**config.mk**
```make
export PLATFORM = asap7
export DESIGN_NAME = pll_lock_supervisor
export DESIGN_NICKNAME = d
export VERILOG_FILES = /design/src/rtl/pll_lock_supervisor.sv
export SDC_FILE = /design/constraint.sdc
export NUM_CORES = 1
export LEC_CHECK = 0
export ABC_CLOCK_PERIOD_IN_PS = 730
export BUFFER_PORTS_ARGS = -buffer_cell BUFx2_ASAP7_75t_R
export CORE_ASPECT_RATIO = 0.5
export CORE_MARGIN = 1
export CORE_UTILIZATION = 65
export CORNER = TC
export DETAILED_ROUTE_END_ITERATION = 8
export HOLD_SLACK_MARGIN = 12.0
export PLACE_DENSITY = 0.95
export REMOVE_ABC_BUFFERS = 1
export SYNTH_ARGS = -nofsm -noshare
export SYNTH_HDL_FRONTEND = slang
export SYNTH_SLANG_ARGS = --single-unit
export TNS_END_PERCENT = 20
```
**constraint.sdc**
```tcl
# times in ps, capacitances in fF
create_clock -name i_clock -period 730 [get_ports i_clock]
set_clock_uncertainty 15 [all_clocks]
set_input_delay 146 -clock i_clock [delete_from_list [all_inputs] [get_ports i_clock]]
set_output_delay 146 -clock i_clock [all_outputs]
set_load 5 [all_outputs]
```
**src/rtl/pll_lock_supervisor.sv**
```systemverilog
// PLL bring-up sequencer: holds RESETB, waits for a stable synchronized lock, then releases sys_reset.
// Retries on lock timeout, latches FAULT after RETRY_LIMIT timeouts, restarts on lock loss in RUN.
module pll_lock_supervisor #(
    parameter int unsigned PLL_RST_CYCLES = 16,
    parameter int unsigned LOCK_TIMEOUT   = 4096,
    parameter int unsigned STABLE_CYCLES  = 256,
    parameter int unsigned RETRY_LIMIT    = 7
) (
    input  logic       i_clock,
    input  logic       i_reset,
    input  logic       i_locked,
    input  logic       i_restart,
    output logic       o_pll_resetb,
    output logic       o_sys_reset,
    output logic       o_ready,
    output logic       o_fault,
    output logic [7:0] o_loss_count
);

    localparam logic [15:0] C_RST_LAST    = 16'(PLL_RST_CYCLES - 1);
    localparam logic [15:0] C_TMO_LAST    = 16'(LOCK_TIMEOUT - 1);
    localparam logic [15:0] C_STABLE_LAST = 16'(STABLE_CYCLES - 1);
    localparam logic [7:0]  C_RETRY_LIMIT = 8'(RETRY_LIMIT);

    typedef enum logic [2:0] {
        S_RESET_PLL,
        S_WAIT_LOCK,
        S_STABLE,
        S_RUN,
        S_FAULT
    } state_t;

    state_t      r_state;
    state_t      w_state_nxt;
    logic [15:0] r_cnt;
    logic [15:0] w_cnt_nxt;
    logic [7:0]  r_retries;
    logic [7:0]  w_retries_nxt;
    logic [7:0]  r_loss_count;
    logic [7:0]  w_loss_nxt;
    logic        r_lock_m;
    logic        r_lock_s;
    logic [7:0]  w_retries_inc;

    assign w_retries_inc = r_retries + 8'd1;

    always_comb begin
        w_state_nxt   = r_state;
        w_cnt_nxt     = r_cnt;
        w_retries_nxt = r_retries;
        w_loss_nxt    = r_loss_count;
        if (i_restart) begin
            w_state_nxt   = S_RESET_PLL;
            w_cnt_nxt     = 16'd0;
            w_retries_nxt = 8'd0;
        end else begin
            case (r_state)
                S_RESET_PLL: begin
                    if (r_cnt == C_RST_LAST) begin
                        w_state_nxt = S_WAIT_LOCK;
                        w_cnt_nxt   = 16'd0;
                    end else begin
                        w_cnt_nxt = r_cnt + 16'd1;
                    end
                end
                S_WAIT_LOCK: begin
                    if (r_lock_s) begin
                        w_state_nxt = S_STABLE;
                        w_cnt_nxt   = 16'd0;
                    end else if (r_cnt == C_TMO_LAST) begin
                        w_retries_nxt = w_retries_inc;
                        w_cnt_nxt     = 16'd0;
                        w_state_nxt   = (w_retries_inc == C_RETRY_LIMIT) ? S_FAULT : S_RESET_PLL;
                    end else begin
                        w_cnt_nxt = r_cnt + 16'd1;
                    end
                end
                S_STABLE: begin
                    // A glitch re-arms the full lock timeout but is not counted as a retry.
                    if (!r_lock_s) begin
                        w_state_nxt = S_WAIT_LOCK;
                        w_cnt_nxt   = 16'd0;
                    end else if (r_cnt == C_STABLE_LAST) begin
                        w_state_nxt   = S_RUN;
                        w_cnt_nxt     = 16'd0;
                        w_retries_nxt = 8'd0;
                    end else begin
                        w_cnt_nxt = r_cnt + 16'd1;
                    end
                end
                S_RUN: begin
                    if (!r_lock_s) begin
                        w_state_nxt = S_RESET_PLL;
                        w_cnt_nxt   = 16'd0;
                        if (r_loss_count != 8'hFF) begin
                            w_loss_nxt = r_loss_count + 8'd1;
                        end
                    end
                end
                S_FAULT: begin
                    w_state_nxt = S_FAULT;
                end
                default: begin
                    w_state_nxt = S_RESET_PLL;
                    w_cnt_nxt   = 16'd0;
                end
            endcase
        end
    end

    // Outputs decode the next state so they move on the same edge as r_state.
    always_ff @(posedge i_clock) begin
        if (i_reset) begin
            r_state      <= S_RESET_PLL;
            r_cnt        <= 16'd0;
            r_retries    <= 8'd0;
            r_loss_count <= 8'd0;
            r_lock_m     <= 1'b0;
            r_lock_s     <= 1'b0;
            o_pll_resetb <= 1'b0;
            o_sys_reset  <= 1'b1;
            o_ready      <= 1'b0;
            o_fault      <= 1'b0;
        end else begin
            r_state      <= w_state_nxt;
            r_cnt        <= w_cnt_nxt;
            r_retries    <= w_retries_nxt;
            r_loss_count <= w_loss_nxt;
            r_lock_m     <= i_locked;
            r_lock_s     <= r_lock_m;
            o_pll_resetb <= (w_state_nxt != S_RESET_PLL) && (w_state_nxt != S_FAULT);
            o_sys_reset  <= (w_state_nxt != S_RUN);
            o_ready      <= (w_state_nxt == S_RUN);
            o_fault      <= (w_state_nxt == S_FAULT);
        end
    end

    assign o_loss_count = r_loss_count;

endmodule

```
# == After elaboration in Yosys (flattened, before gate mapping) ==
# Index checks and enable logic that the tools add are counted.
# op_classes
n_eq_ne,18
add_sub_neg,3
muxes,21
reduce_logical,8
n_bitwise,3
# ops
cell,n
two-way mux 16 bit,6
case mux 16 bit (5 select lines),1
two-way mux 8 bit,4
two-way mux 3 bit,8
"adder 16 x 1 -> 16 bit, second input constant",1
"adder 8 x 1 -> 8 bit, second input constant",2
"equality test 16 x 12 -> 1 bit, second input constant",1
"equality test 16 x 4 -> 1 bit, second input constant",1
"equality test 16 x 8 -> 1 bit, second input constant",1
case mux 8 bit (2 select lines),1
case mux 3 bit (5 select lines),1
"!= test 2 bit, second input constant",5
"equality test 3 x 2 -> 1 bit, second input constant",3
"equality test 8 x 3 -> 1 bit, second input constant",1
"!= test 8 bit, second input constant",1
"equality test 3 bit, second input constant",2
AND reduction 5 bit,1
AND reduction 4 bit,1
"equality test 3 x 1 -> 1 bit, second input constant",1
logical NOT 3 bit,1
"!= test 3 x 2 -> 1 bit, second input constant",1
"!= test 3 bit, second input constant",1
inverter 1 bit,3
nonzero test 3 bit,1
other kinds (4),4
# word_totals
output_inout_bits,12
in_bits,4
register_bits,41
elab_cells,63

# == Depth between registers and ports, before layout ==
# Gate-level depths: netlist (run 1).
# depth
word_depth,9
ltp_mapped,8
mapped_depth_nobuf,6

# == Worst setup path after synthesis (run 1) ==
# Ideal clock, no wire load.
# synth_path
path_kind,register to register
from,reg r_cnt[2]
to,reg r_cnt[15]
t_required_ps,698.3
setup_time_ps,16.7
path_stages_with_launch,8
arrival_ps,317.8
path_buffers,1
slack_ps,380.5
period_less_slack_ps,349.5
cell_sequence,DFFHQNx1 -> OR4x1 -> BUFx6f -> OR3x1 -> OR5x1 -> OR3x1 -> XOR2x2 -> AND2x2
# synth_between
elab_chain_cells,4
elab_cells_between_ends,10
cone_classes,1 x add/sub; 3 x eq/ne; 6 x mux
# synth_rtl
item,line,text
"start, declared",35,logic [15:0] r_cnt;
"start signal, assigned",126,r_cnt <= w_cnt_nxt;
adder 16 x 1 -> 16 bit (tied with other cells),"63, 75, 88",
two-way mux 16 bit (on tied branches),"83, 70",
two-way mux 16 bit (on tied branches),"80, 67",
case mux 16 bit (5 select lines) (*),57,case (r_state)
# Every way passes the cells marked *; elsewhere a longest branch is shown, timed or not.
# A chain may end at the register's enable or synchronous reset.

# == Final worst setup path (run 1) ==
# layout_path
from,reg r_cnt[0]
to,reg r_cnt[3]
# The elaborated chain is that of the path after synthesis.

==> impl_summary.log, run 1 <==
INFO  metric cp.required = 766 ps
INFO  metric final_net_count = 269
INFO  metric period_minus_slack = 385.6 ps
INFO  metric maximum_level_of_the_cts_h_tree = 2
INFO  metric chain_of_cells_forming_the_critical_path = OR4x1, OR4x1, OA211x2, AO221x2, OA21x2, OA211x2
INFO  metric power.density_cell_area = 3085 mW/mm^2
INFO  metric std_cell_rows = 17
INFO  metric dp.final_hpwl = 361.9 um
INFO  metric drt_pass1_iterations = 3
INFO  metric fraction_of_registers_with_async_set_reset = 0
INFO  metric ys_dominant_reg_cell = DFFHQNx1_ASAP7_75t_R
INFO  metric postLayoutCoreUtil = 0.7395
INFO  metric route.detailed.vias_per_inst = 7.268
INFO  metric ctsHoldBuffers = 0
INFO  metric worst_ep_arrival_time = 421 ps
INFO  metric termination_of_the_worst_setup_path = r_cnt[3]
INFO  metric start_kind = register
INFO  metric final_area = 32.99 um^2
INFO  metric reg2reg_from = r_cnt[0]
INFO  metric cts_setup_buffers = 0
INFO  metric synth_compound_area_frac = 0.1769
INFO  metric post_detailed_route_drc_marker_count = 0
INFO  metric hold_class = register to register
INFO  metric p_leak = 32.09 nW
INFO  metric die-area = 81.13 um^2
INFO  metric worst_skew_pair_latency = 54 ps
INFO  metric vias = 2173
INFO  metric cts-buffers-inserted = 5
INFO  metric grt_max_degree = 22
INFO  metric initial_utilization = 0.6964
INFO  metric post_synth_xor_area_fraction = 0.03613
INFO  metric buffer_ports.inserted = 15
INFO  metric ctsResizeCount = 0
INFO  metric m3RoutedLength = 250 um
INFO  metric setup-tns-final = 0 ps
INFO  metric synth.distinct_cells = 28
INFO  metric design_power_total = 0.1018 mW
INFO  metric clkTransAtPathRegs = 35 ps
INFO  metric outcome = completed
INFO  metric yosys.area_share.adder = 0
INFO  metric place_area = 32.35 um^2
INFO  metric slowest_stage = OR4x1_ASAP7_75t_R
INFO  metric combinational_family_with_the_most_area_after_synthesis = simple AND/OR/NAND/NOR gates
INFO  metric grt_use_total = 0.07997
INFO  metric core-area = 44.61 um^2
INFO  metric number_of_inserted_diodes = 0
INFO  metric synth.yosys.seq_area_share = 0.3754
INFO  metric clock_tree.root_cell = BUFx2_ASAP7_75t_R
INFO  metric synth.avg_cell_area = 0.1233 um^2
INFO  metric route.final.wire_length = 504 um
INFO  metric ys.warnings.count = 1
INFO  metric vias_in_the_first_global_route = 2072
INFO  metric wl_m4 = 41 um
INFO  metric route.layer.m2.wl = 196 um
INFO  metric route.antenna.remaining_nets = 0
INFO  metric clock.fmax = 2593 MHz
INFO  metric synthesis.area = 31.07 um^2
INFO  metric r2r-end = r_cnt[3]
INFO  metric syn-instance-count = 252
INFO  metric timing.reg2reg.worst_path_depth = 6
INFO  metric placedCellCount = 292
INFO  metric min_period_over_period = 0.5282
INFO  metric layout-drive-gt1-share = 0.3132
INFO  metric drv_slew = 0
INFO  metric worst_ir_drop_vdd = 0.001030 V
INFO  metric fp.dieH = 6.889 um
INFO  metric setup_violation_total_in_the_final_timing_report = 0
INFO  metric post_synth_and_or_nand_nor_area_fraction = 0.3416
INFO  metric area_delta_synth_final = 6.194%
INFO  metric grt_setup_unrepaired = no
INFO  metric timing.slew.headroom = 0.5768
INFO  metric setup.reg_to_reg.worst_slack = 344 ps
INFO  metric gp_routability_congestion = 0.5212
INFO  metric wire_length_per_cell = 1.686 um
INFO  metric startpoint = r_cnt[0]
INFO  metric chipWidth = 11.78 um
INFO  metric worst_path_largest_cell_delay = 76 ps
INFO  metric instances_no_fill = 299
INFO  metric critPathKind = register to register
INFO  metric cts-root-to-sink-buffers = 2
INFO  metric critical_path_peak_fanout = 11
INFO  metric drv_cap = 0
INFO  metric first_iter_violations = 92
INFO  metric clock-sinks = 40
INFO  metric worst_pin_slew = 135.4 ps
INFO  metric cts_tree = done
INFO  metric wire_length_of_the_first_global_routing_pass = 861 um
INFO  metric top_level_ports = 16
INFO  metric crit_path_end_kind = register
INFO  metric grt-ovfl-total = 0
INFO  metric yosys_register_bits = 40
INFO  metric final_number_of_hold_violating_endpoints = 0
==> routing by layer <==
| layer | global-route usage | share of wire |
|---|---|---|
| M7 | 0 | 0 |
| M6 | 0 | 0 |
| M5 | 0.02543 | 0.028 |
| M4 | 0.02294 | 0.081 |
| M3 | 0.1620 | 0.50 |
| M2 | 0.1783 | 0.39 |
==> cells in the mapped netlist, types with 2 or more instances <==
library cell / instances / area (um^2)
AND2x2_ASAP7_75t_R: 15 / 1.312
AND3x1_ASAP7_75t_R: 16 / 1.400
AND4x1_ASAP7_75t_R: 9 / 0.9185
AND5x1_ASAP7_75t_R: 4 / 0.4666
AO21x1_ASAP7_75t_R: 7 / 0.6124
AOI21x1_ASAP7_75t_R: 7 / 0.8165
BUFx2_ASAP7_75t_R: 7 / 0.5103
BUFx6f_ASAP7_75t_R: 2 / 0.2916
DFFHQNx1_ASAP7_75t_R: 40 / 11.66
INVx1_ASAP7_75t_R: 30 / 1.312
NAND2x1_ASAP7_75t_R: 12 / 1.050
NOR2x1_ASAP7_75t_R: 23 / 2.012
NOR3x1_ASAP7_75t_R: 2 / 0.3208
OA211x2_ASAP7_75t_R: 8 / 0.9331
OA21x2_ASAP7_75t_R: 18 / 1.837
OAI21x1_ASAP7_75t_R: 5 / 0.5832
OR2x2_ASAP7_75t_R: 9 / 0.7873
OR3x1_ASAP7_75t_R: 15 / 1.312
OR4x1_ASAP7_75t_R: 9 / 0.9185
XNOR2x2_ASAP7_75t_R: 4 / 0.6415
XOR2x2_ASAP7_75t_R: 3 / 0.4811
==> report_power, final <==
group          leakage, nW  switching, mW  internal (mW)
sequential            8.76       0.000399         0.0645
clock                0.716         0.0202         0.0141
combinational         22.6        0.00165       0.000947
==> registers in the layout (all words and copies together) (netlist names) <==
| register | flops |
|---|---|
| o_sys_reset | 1 |
| r_cnt | 16 |
| r_state | 2 |
| o_fault | 1 |
| r_retries | 8 |
| r_lock_m | 1 |
| o_loss_count | 8 |
| r_lock_s | 1 |
| o_pll_resetb | 1 |
| o_ready | 1 |
==> worst max-delay path, delay by kind of cell (launching register included) <==
kind	cells	cell delay (ps)
compound gates	4	165
simple gates	2	128
flops	1	73
==> metrics by stage <==
stage               hold slack [ps]  setup WS, ps
floorplan                     32.69         370.0
global placement              34.22         357.2
detailed placement            34.79         351.2
CTS                           34.51         347.1
global route                  35.83         337.7
finish                        34.05         344.4
==> final cells by class <==
class / count / area [um^2]
repair buffers: 15 / 1.094
well taps: 34 / 0.9914
multi-input cells: 172 / 17.23
flip-flops and latches: 40 / 11.66
fillers: 217 / 11.62
inverters: 31 / 1.371
clock buffers: 7 / 0.6415
==> kinds of logic (layout without fill, tap and decap cells) <==
kind of cell	count (synthesis)	after routing
flops	40	40
compound gates	50	50
xor+xnor	7	7
simple gates	115	115
buf+inv	40	53
==> cell usage in the layout, fill, tap and decap left out <==
cell	netlist	routed
DFFHQNx1_ASAP7_75t_R	40	40
INVx1_ASAP7_75t_R	30	30
NOR2x1_ASAP7_75t_R	23	23
BUFx2_ASAP7_75t_R	7	21
OA21x2_ASAP7_75t_R	18	18
AND3x1_ASAP7_75t_R	16	16
OR3x1_ASAP7_75t_R	15	15
AND2x2_ASAP7_75t_R	15	15
NAND2x1_ASAP7_75t_R	12	12
OR4x1_ASAP7_75t_R	9	9
OR2x2_ASAP7_75t_R	9	9
AND4x1_ASAP7_75t_R	9	9
OA211x2_ASAP7_75t_R	8	8
AO21x1_ASAP7_75t_R	7	7
AOI21x1_ASAP7_75t_R	7	7
OAI21x1_ASAP7_75t_R	5	5
AND5x1_ASAP7_75t_R	4	4
XNOR2x2_ASAP7_75t_R	4	4
XOR2x2_ASAP7_75t_R	3	3
NOR3x1_ASAP7_75t_R	2	2
INVx2_ASAP7_75t_R	1	1
AO221x2_ASAP7_75t_R	1	1
OA33x2_ASAP7_75t_R	1	1
AO33x2_ASAP7_75t_R	1	1
OR5x1_ASAP7_75t_R	1	1
AO221x1_ASAP7_75t_R	1	1
AO32x1_ASAP7_75t_R	1	1
BUFx10_ASAP7_75t_R	0	1
==> worst min path at each step <==
stage	from	to	slack [ps]	cells after the start
floorplan	r_lock_m	r_lock_s	33	1
global placement	r_lock_m	r_lock_s	34	1
detailed placement	r_lock_m	r_lock_s	35	1
CTS	r_lock_m	r_lock_s	35	1
global route	r_lock_m	r_lock_s	36	1
finish	r_lock_m	r_lock_s	34	1
Power figures use the tool's default switching activity.
==> inputs of run 2 (changes only) <==
--- a/config.mk
+++ b/config.mk
@@ -5,15 +5,16 @@
 export SDC_FILE = /design/constraint.sdc
 export NUM_CORES = 1
 export LEC_CHECK = 0
-export ABC_CLOCK_PERIOD_IN_PS = 730
+export ABC_AREA = 1
+export ABC_CLOCK_PERIOD_IN_PS = 320
 export BUFFER_PORTS_ARGS = -buffer_cell BUFx2_ASAP7_75t_R
 export CORE_ASPECT_RATIO = 0.5
 export CORE_MARGIN = 1
-export CORE_UTILIZATION = 65
+export CORE_UTILIZATION = 55
 export CORNER = TC
 export DETAILED_ROUTE_END_ITERATION = 8
 export HOLD_SLACK_MARGIN = 12.0
-export PLACE_DENSITY = 0.95
+export PLACE_DENSITY = 0.89
 export REMOVE_ABC_BUFFERS = 1
 export SYNTH_ARGS = -nofsm -noshare
 export SYNTH_HDL_FRONTEND = slang
==> constraint.sdc (replaced) <==
# times in ps, capacitances in fF
create_clock -name i_clock -period 320 [get_ports i_clock]
set_clock_uncertainty 15 [all_clocks]
set_input_delay 64 -clock i_clock [delete_from_list [all_inputs] [get_ports i_clock]]
set_output_delay 64 -clock i_clock [all_outputs]
set_load 5 [all_outputs]
==> impl_summary.log, run 2 <==
INFO  metric setup_violation_total_in_the_final_timing_report = 0 (unchanged)
INFO  metric gp_routability_congestion = 0.5573 (+6.9%)
INFO  metric cts-root-to-sink-buffers = 2 (unchanged)
INFO  metric crit_path_end_kind = register
INFO  metric route.detailed.vias_per_inst = 6.278 (-14%)
INFO  metric critical_path_peak_fanout = 9 (-2)
INFO  metric design_power_total = 0.3067 mW (+200%)
INFO  metric clkTransAtPathRegs = 26 ps (-9 ps)
INFO  metric final_number_of_hold_violating_endpoints = 0 (unchanged)
INFO  metric ys_dominant_reg_cell = DFFHQNx1_ASAP7_75t_R
INFO  metric post_synth_top_area_share = 0.3346 (-0.04082)
INFO  metric wire_length_per_cell = 1.506 um (-11%)
INFO  metric area_delta_synth_final = 14.64%
INFO  metric drv_slew = 0 (unchanged)
INFO  metric biggest_area_contributors_in_the_synthesized_netlist = DFFHQNx1_ASAP7_75t_R, NAND2x1_ASAP7_75t_R, NOR2x1_ASAP7_75t_R
INFO  metric maximum_level_of_the_cts_h_tree = 2 (unchanged)
INFO  metric cts_tree = done
INFO  metric critPathKind = register to register
INFO  metric ys.warnings.count = 1 (unchanged)
INFO  metric cp.buffers_inverters = 1 (+1)
INFO  metric start_kind = register
INFO  metric worst_pin_slew = 92.60 ps (-42.83 ps)
INFO  metric core-area = 60.65 um^2 (+36%)
INFO  metric critPathTopFamily = simple AND/OR/NAND/NOR gates
INFO  metric post_detailed_route_drc_marker_count = 0 (unchanged)
INFO  metric drt_pass1_iterations = 2 (-1)
INFO  metric fraction_of_power_consumed_by_combinational_cells = 0.031 (+0.005)
INFO  metric mostFrequentLayoutCell = DFFHQNx1_ASAP7_75t_R
INFO  metric worst_path_largest_cell_delay = 66 ps (-10 ps)
INFO  metric route.final.wire_length = 536 um (+6.3%)
INFO  metric synth.distinct_cells = 30 (+7.1%)
INFO  metric clock.fmax = 3262 MHz (+26%)
INFO  metric power_frac_seq = 0.483 (-0.155)
INFO  metric instances_no_fill = 356 (+19%)
INFO  metric placement_stage_worst_setup_slack = 11.12 ps (-340.1 ps)
INFO  metric ctsResizeCount = 0 (unchanged)
INFO  metric mostFrequentLayoutCells = DFFHQNx1_ASAP7_75t_R, INVx1_ASAP7_75t_R, NAND2x1_ASAP7_75t_R, NOR2x1_ASAP7_75t_R, AOI21x1_ASAP7_75t_R
INFO  metric placedCellCount = 343 (+17%)
INFO  metric clock_tree.root_cell = BUFx4_ASAP7_75t_R
INFO  metric chipWidth = 13.26 um (+13%)
INFO  metric cellInternalPower = 0.2470 mW (+210%)
INFO  metric wire_length_of_the_first_global_routing_pass = 939 um (+9.1%)
INFO  metric grt_max_degree = 14 (-36%)
INFO  metric power.density_cell_area = 7675 mW/mm^2 (+150%)
INFO  metric worst_ir_drop_vdd = 0.004913 V (+380%)
INFO  metric grt_setup_unrepaired = no
INFO  metric clock-sinks = 40 (unchanged)
INFO  metric die-area = 101.2 um^2 (+25%)
INFO  metric synth.avg_cell_area = 0.1263 um^2 (+2.4%)
INFO  metric yosys-top-cells-count = DFFHQNx1_ASAP7_75t_R, INVx1_ASAP7_75t_R, NAND2x1_ASAP7_75t_R
INFO  metric cp.required = 351 ps (-415 ps)
INFO  metric hold_class = primary input to register
INFO  metric min_period_over_period = 0.9579 (+0.4296)
INFO  metric fraction_of_registers_with_async_set_reset = 0 (unchanged)
INFO  metric chain_of_cells_forming_the_critical_path = INVx2, OR4x1, NAND2x1, NOR3x1, XOR2x2, NOR2x2
INFO  metric timing.slew.headroom = 0.7106 (+0.1338)
INFO  metric yosysMostFrequentCell = DFFHQNx1_ASAP7_75t_R
INFO  metric vias = 2235 (+2.9%)
INFO  metric dp.final_hpwl = 405.6 um (+12%)
INFO  metric syn-instance-count = 276 (+9.5%)
INFO  metric cts-buffers-inserted = 5 (unchanged)
INFO  metric grt-ovfl-total = 0 (unchanged)
INFO  metric slowest_stage = DFFHQNx1_ASAP7_75t_R
INFO  metric first_iter_violations = 70 (-24%)
INFO  metric grt_use_total = 0.07054 (-0.009431)
INFO  metric top_level_ports = 16 (unchanged)
INFO  metric vias_in_the_first_global_route = 2215 (+6.9%)
INFO  metric p_leak = 40.48 nW (+26%)
INFO  metric synthesis.area = 34.86 um^2 (+12%)
INFO  metric period_minus_slack = 306.5 ps (-79.10 ps)
INFO  metric fp.dieH = 7.630 um (+11%)
INFO  metric route.antenna.remaining_nets = 0 (unchanged)
INFO  metric worst_ep_arrival_time = 337 ps (-84 ps)
INFO  metric number_of_inserted_diodes = 0 (unchanged)
INFO  metric synth.yosys.seq_area_share = 0.3346 (-0.04082)
INFO  metric flip_flop_count_of_the_largest_register_all_copies_and_words_added = 16 (unchanged)
INFO  metric netSwitchingPower = 0.05970 mW (+170%)
INFO  metric swShare = 0.1947 (-0.02354)
INFO  metric outcome = completed
INFO  metric final_net_count = 319 (+19%)
INFO  metric layout-drive-gt1-share = 0.3481 (+0.03489)
INFO  metric std_cell_rows = 20 (+3)
INFO  metric filler_cell_count = 285 (+31%)
INFO  metric buffer_ports.inserted = 15 (unchanged)
INFO  metric drv_cap = 0 (unchanged)
INFO  metric p_clk_frac = 0.486 (+0.150)
INFO  metric max_flop_register = r_cnt
INFO  metric yosys_register_bits = 40 (unchanged)
INFO  metric initial_utilization = 0.5748 (-0.1216)
INFO  metric setup_ws = 13.49 ps (-330.9 ps)
INFO  metric worst_skew_pair_latency = 57 ps (+4 ps)
INFO  metric area_taken_by_multi_input_logic_gates = 20.82 um^2 (+21%)
INFO  metric synth.largest_area_cell = DFFHQNx1_ASAP7_75t_R
INFO  metric ff_latch_area = 11.66 um^2 (unchanged)
## run 2: cell types whose count changed after synthesis, sizes merged, moves of 9 or more
cell	delta
OR3	-9
NAND2	+23
OAI21	+10
XOR2	+9
AOI21	+14
AND3	-10
OA21	-11
NOR2	+19
## run 2: metal layers
layer	GRT usage	wire length (um)	vias to the layer above
M1	-	-	949
M6	0	0	0
M7	0	0	-
M5	0.02683	18	0
M4	0.01709	29	25
M3	0.1469	274	80
M2	0.1530	212	1181
## run 2: power by group through the flow
| stage | Sequential, mW | Clock [mW] | Combinational, mW |
|---|---|---|---|
| finish | 0.148 | 0.149 | 0.00954 |
| global route | 0.148 | 0.156 | 0.0100 |
| CTS | 0.148 | 0.150 | 0.00956 |
| detailed placement | 0.155 | 0 | 0.00911 |
| global placement | 0.155 | 0 | 0.00900 |
| floorplan | 0.154 | 0 | 0.00600 |
## run 2: worst min-delay path, stage by stage
cell and delay (ps):
BUFx2_ASAP7_75t_R 13, BUFx2_ASAP7_75t_R 24, AOI211x1_ASAP7_75t_R 13
## run 2: final cells by class
class | instances | area share
inverters | 38 | 0.04269
multi-input cells | 193 | 0.5210
well taps | 40 | 0.02919
clock buffers | 8 | 0.03758
repair buffers | 37 | 0.07771
flip-flops and latches | 40 | 0.2919
## run 2: kinds of logic after synthesis
logic type | share of synthesized area
compound gates | 0.1811
simple gates | 0.3517
buf+inv | 0.06817
flops | 0.3346
xor+xnor | 0.06441
## run 2: worst paths after layout
kind | slack [ps] | startpoint | to | cells past startpoint
max | 13 | o_fault | r_cnt[14] | 6
min reg2reg | 35 | r_lock_m | r_lock_s | 1
max reg2reg | 13 | o_fault | r_cnt[14] | 6
min | 26 | i_reset | o_loss_count[3] | 3
## run 2: per-stage QoR
stage                 util  TNS, ps  hold WS (ps)  cell area, um^2
finish              0.6589        0         26.24            39.96
global route        0.6589        0         25.15            39.96
CTS                 0.6546        0         24.22            39.70
detailed placement  0.6274        0         35.41            38.05
global placement    0.6274        0         33.73            38.05
floorplan                -   -280.7         32.69            34.19
## run 2: what timing repair did
item                                    CTS  global route
hold endpoints to repair                  3             0
endpoints found under the setup margin    0             1
setup buffers                             0             3
hold buffers                              2             0
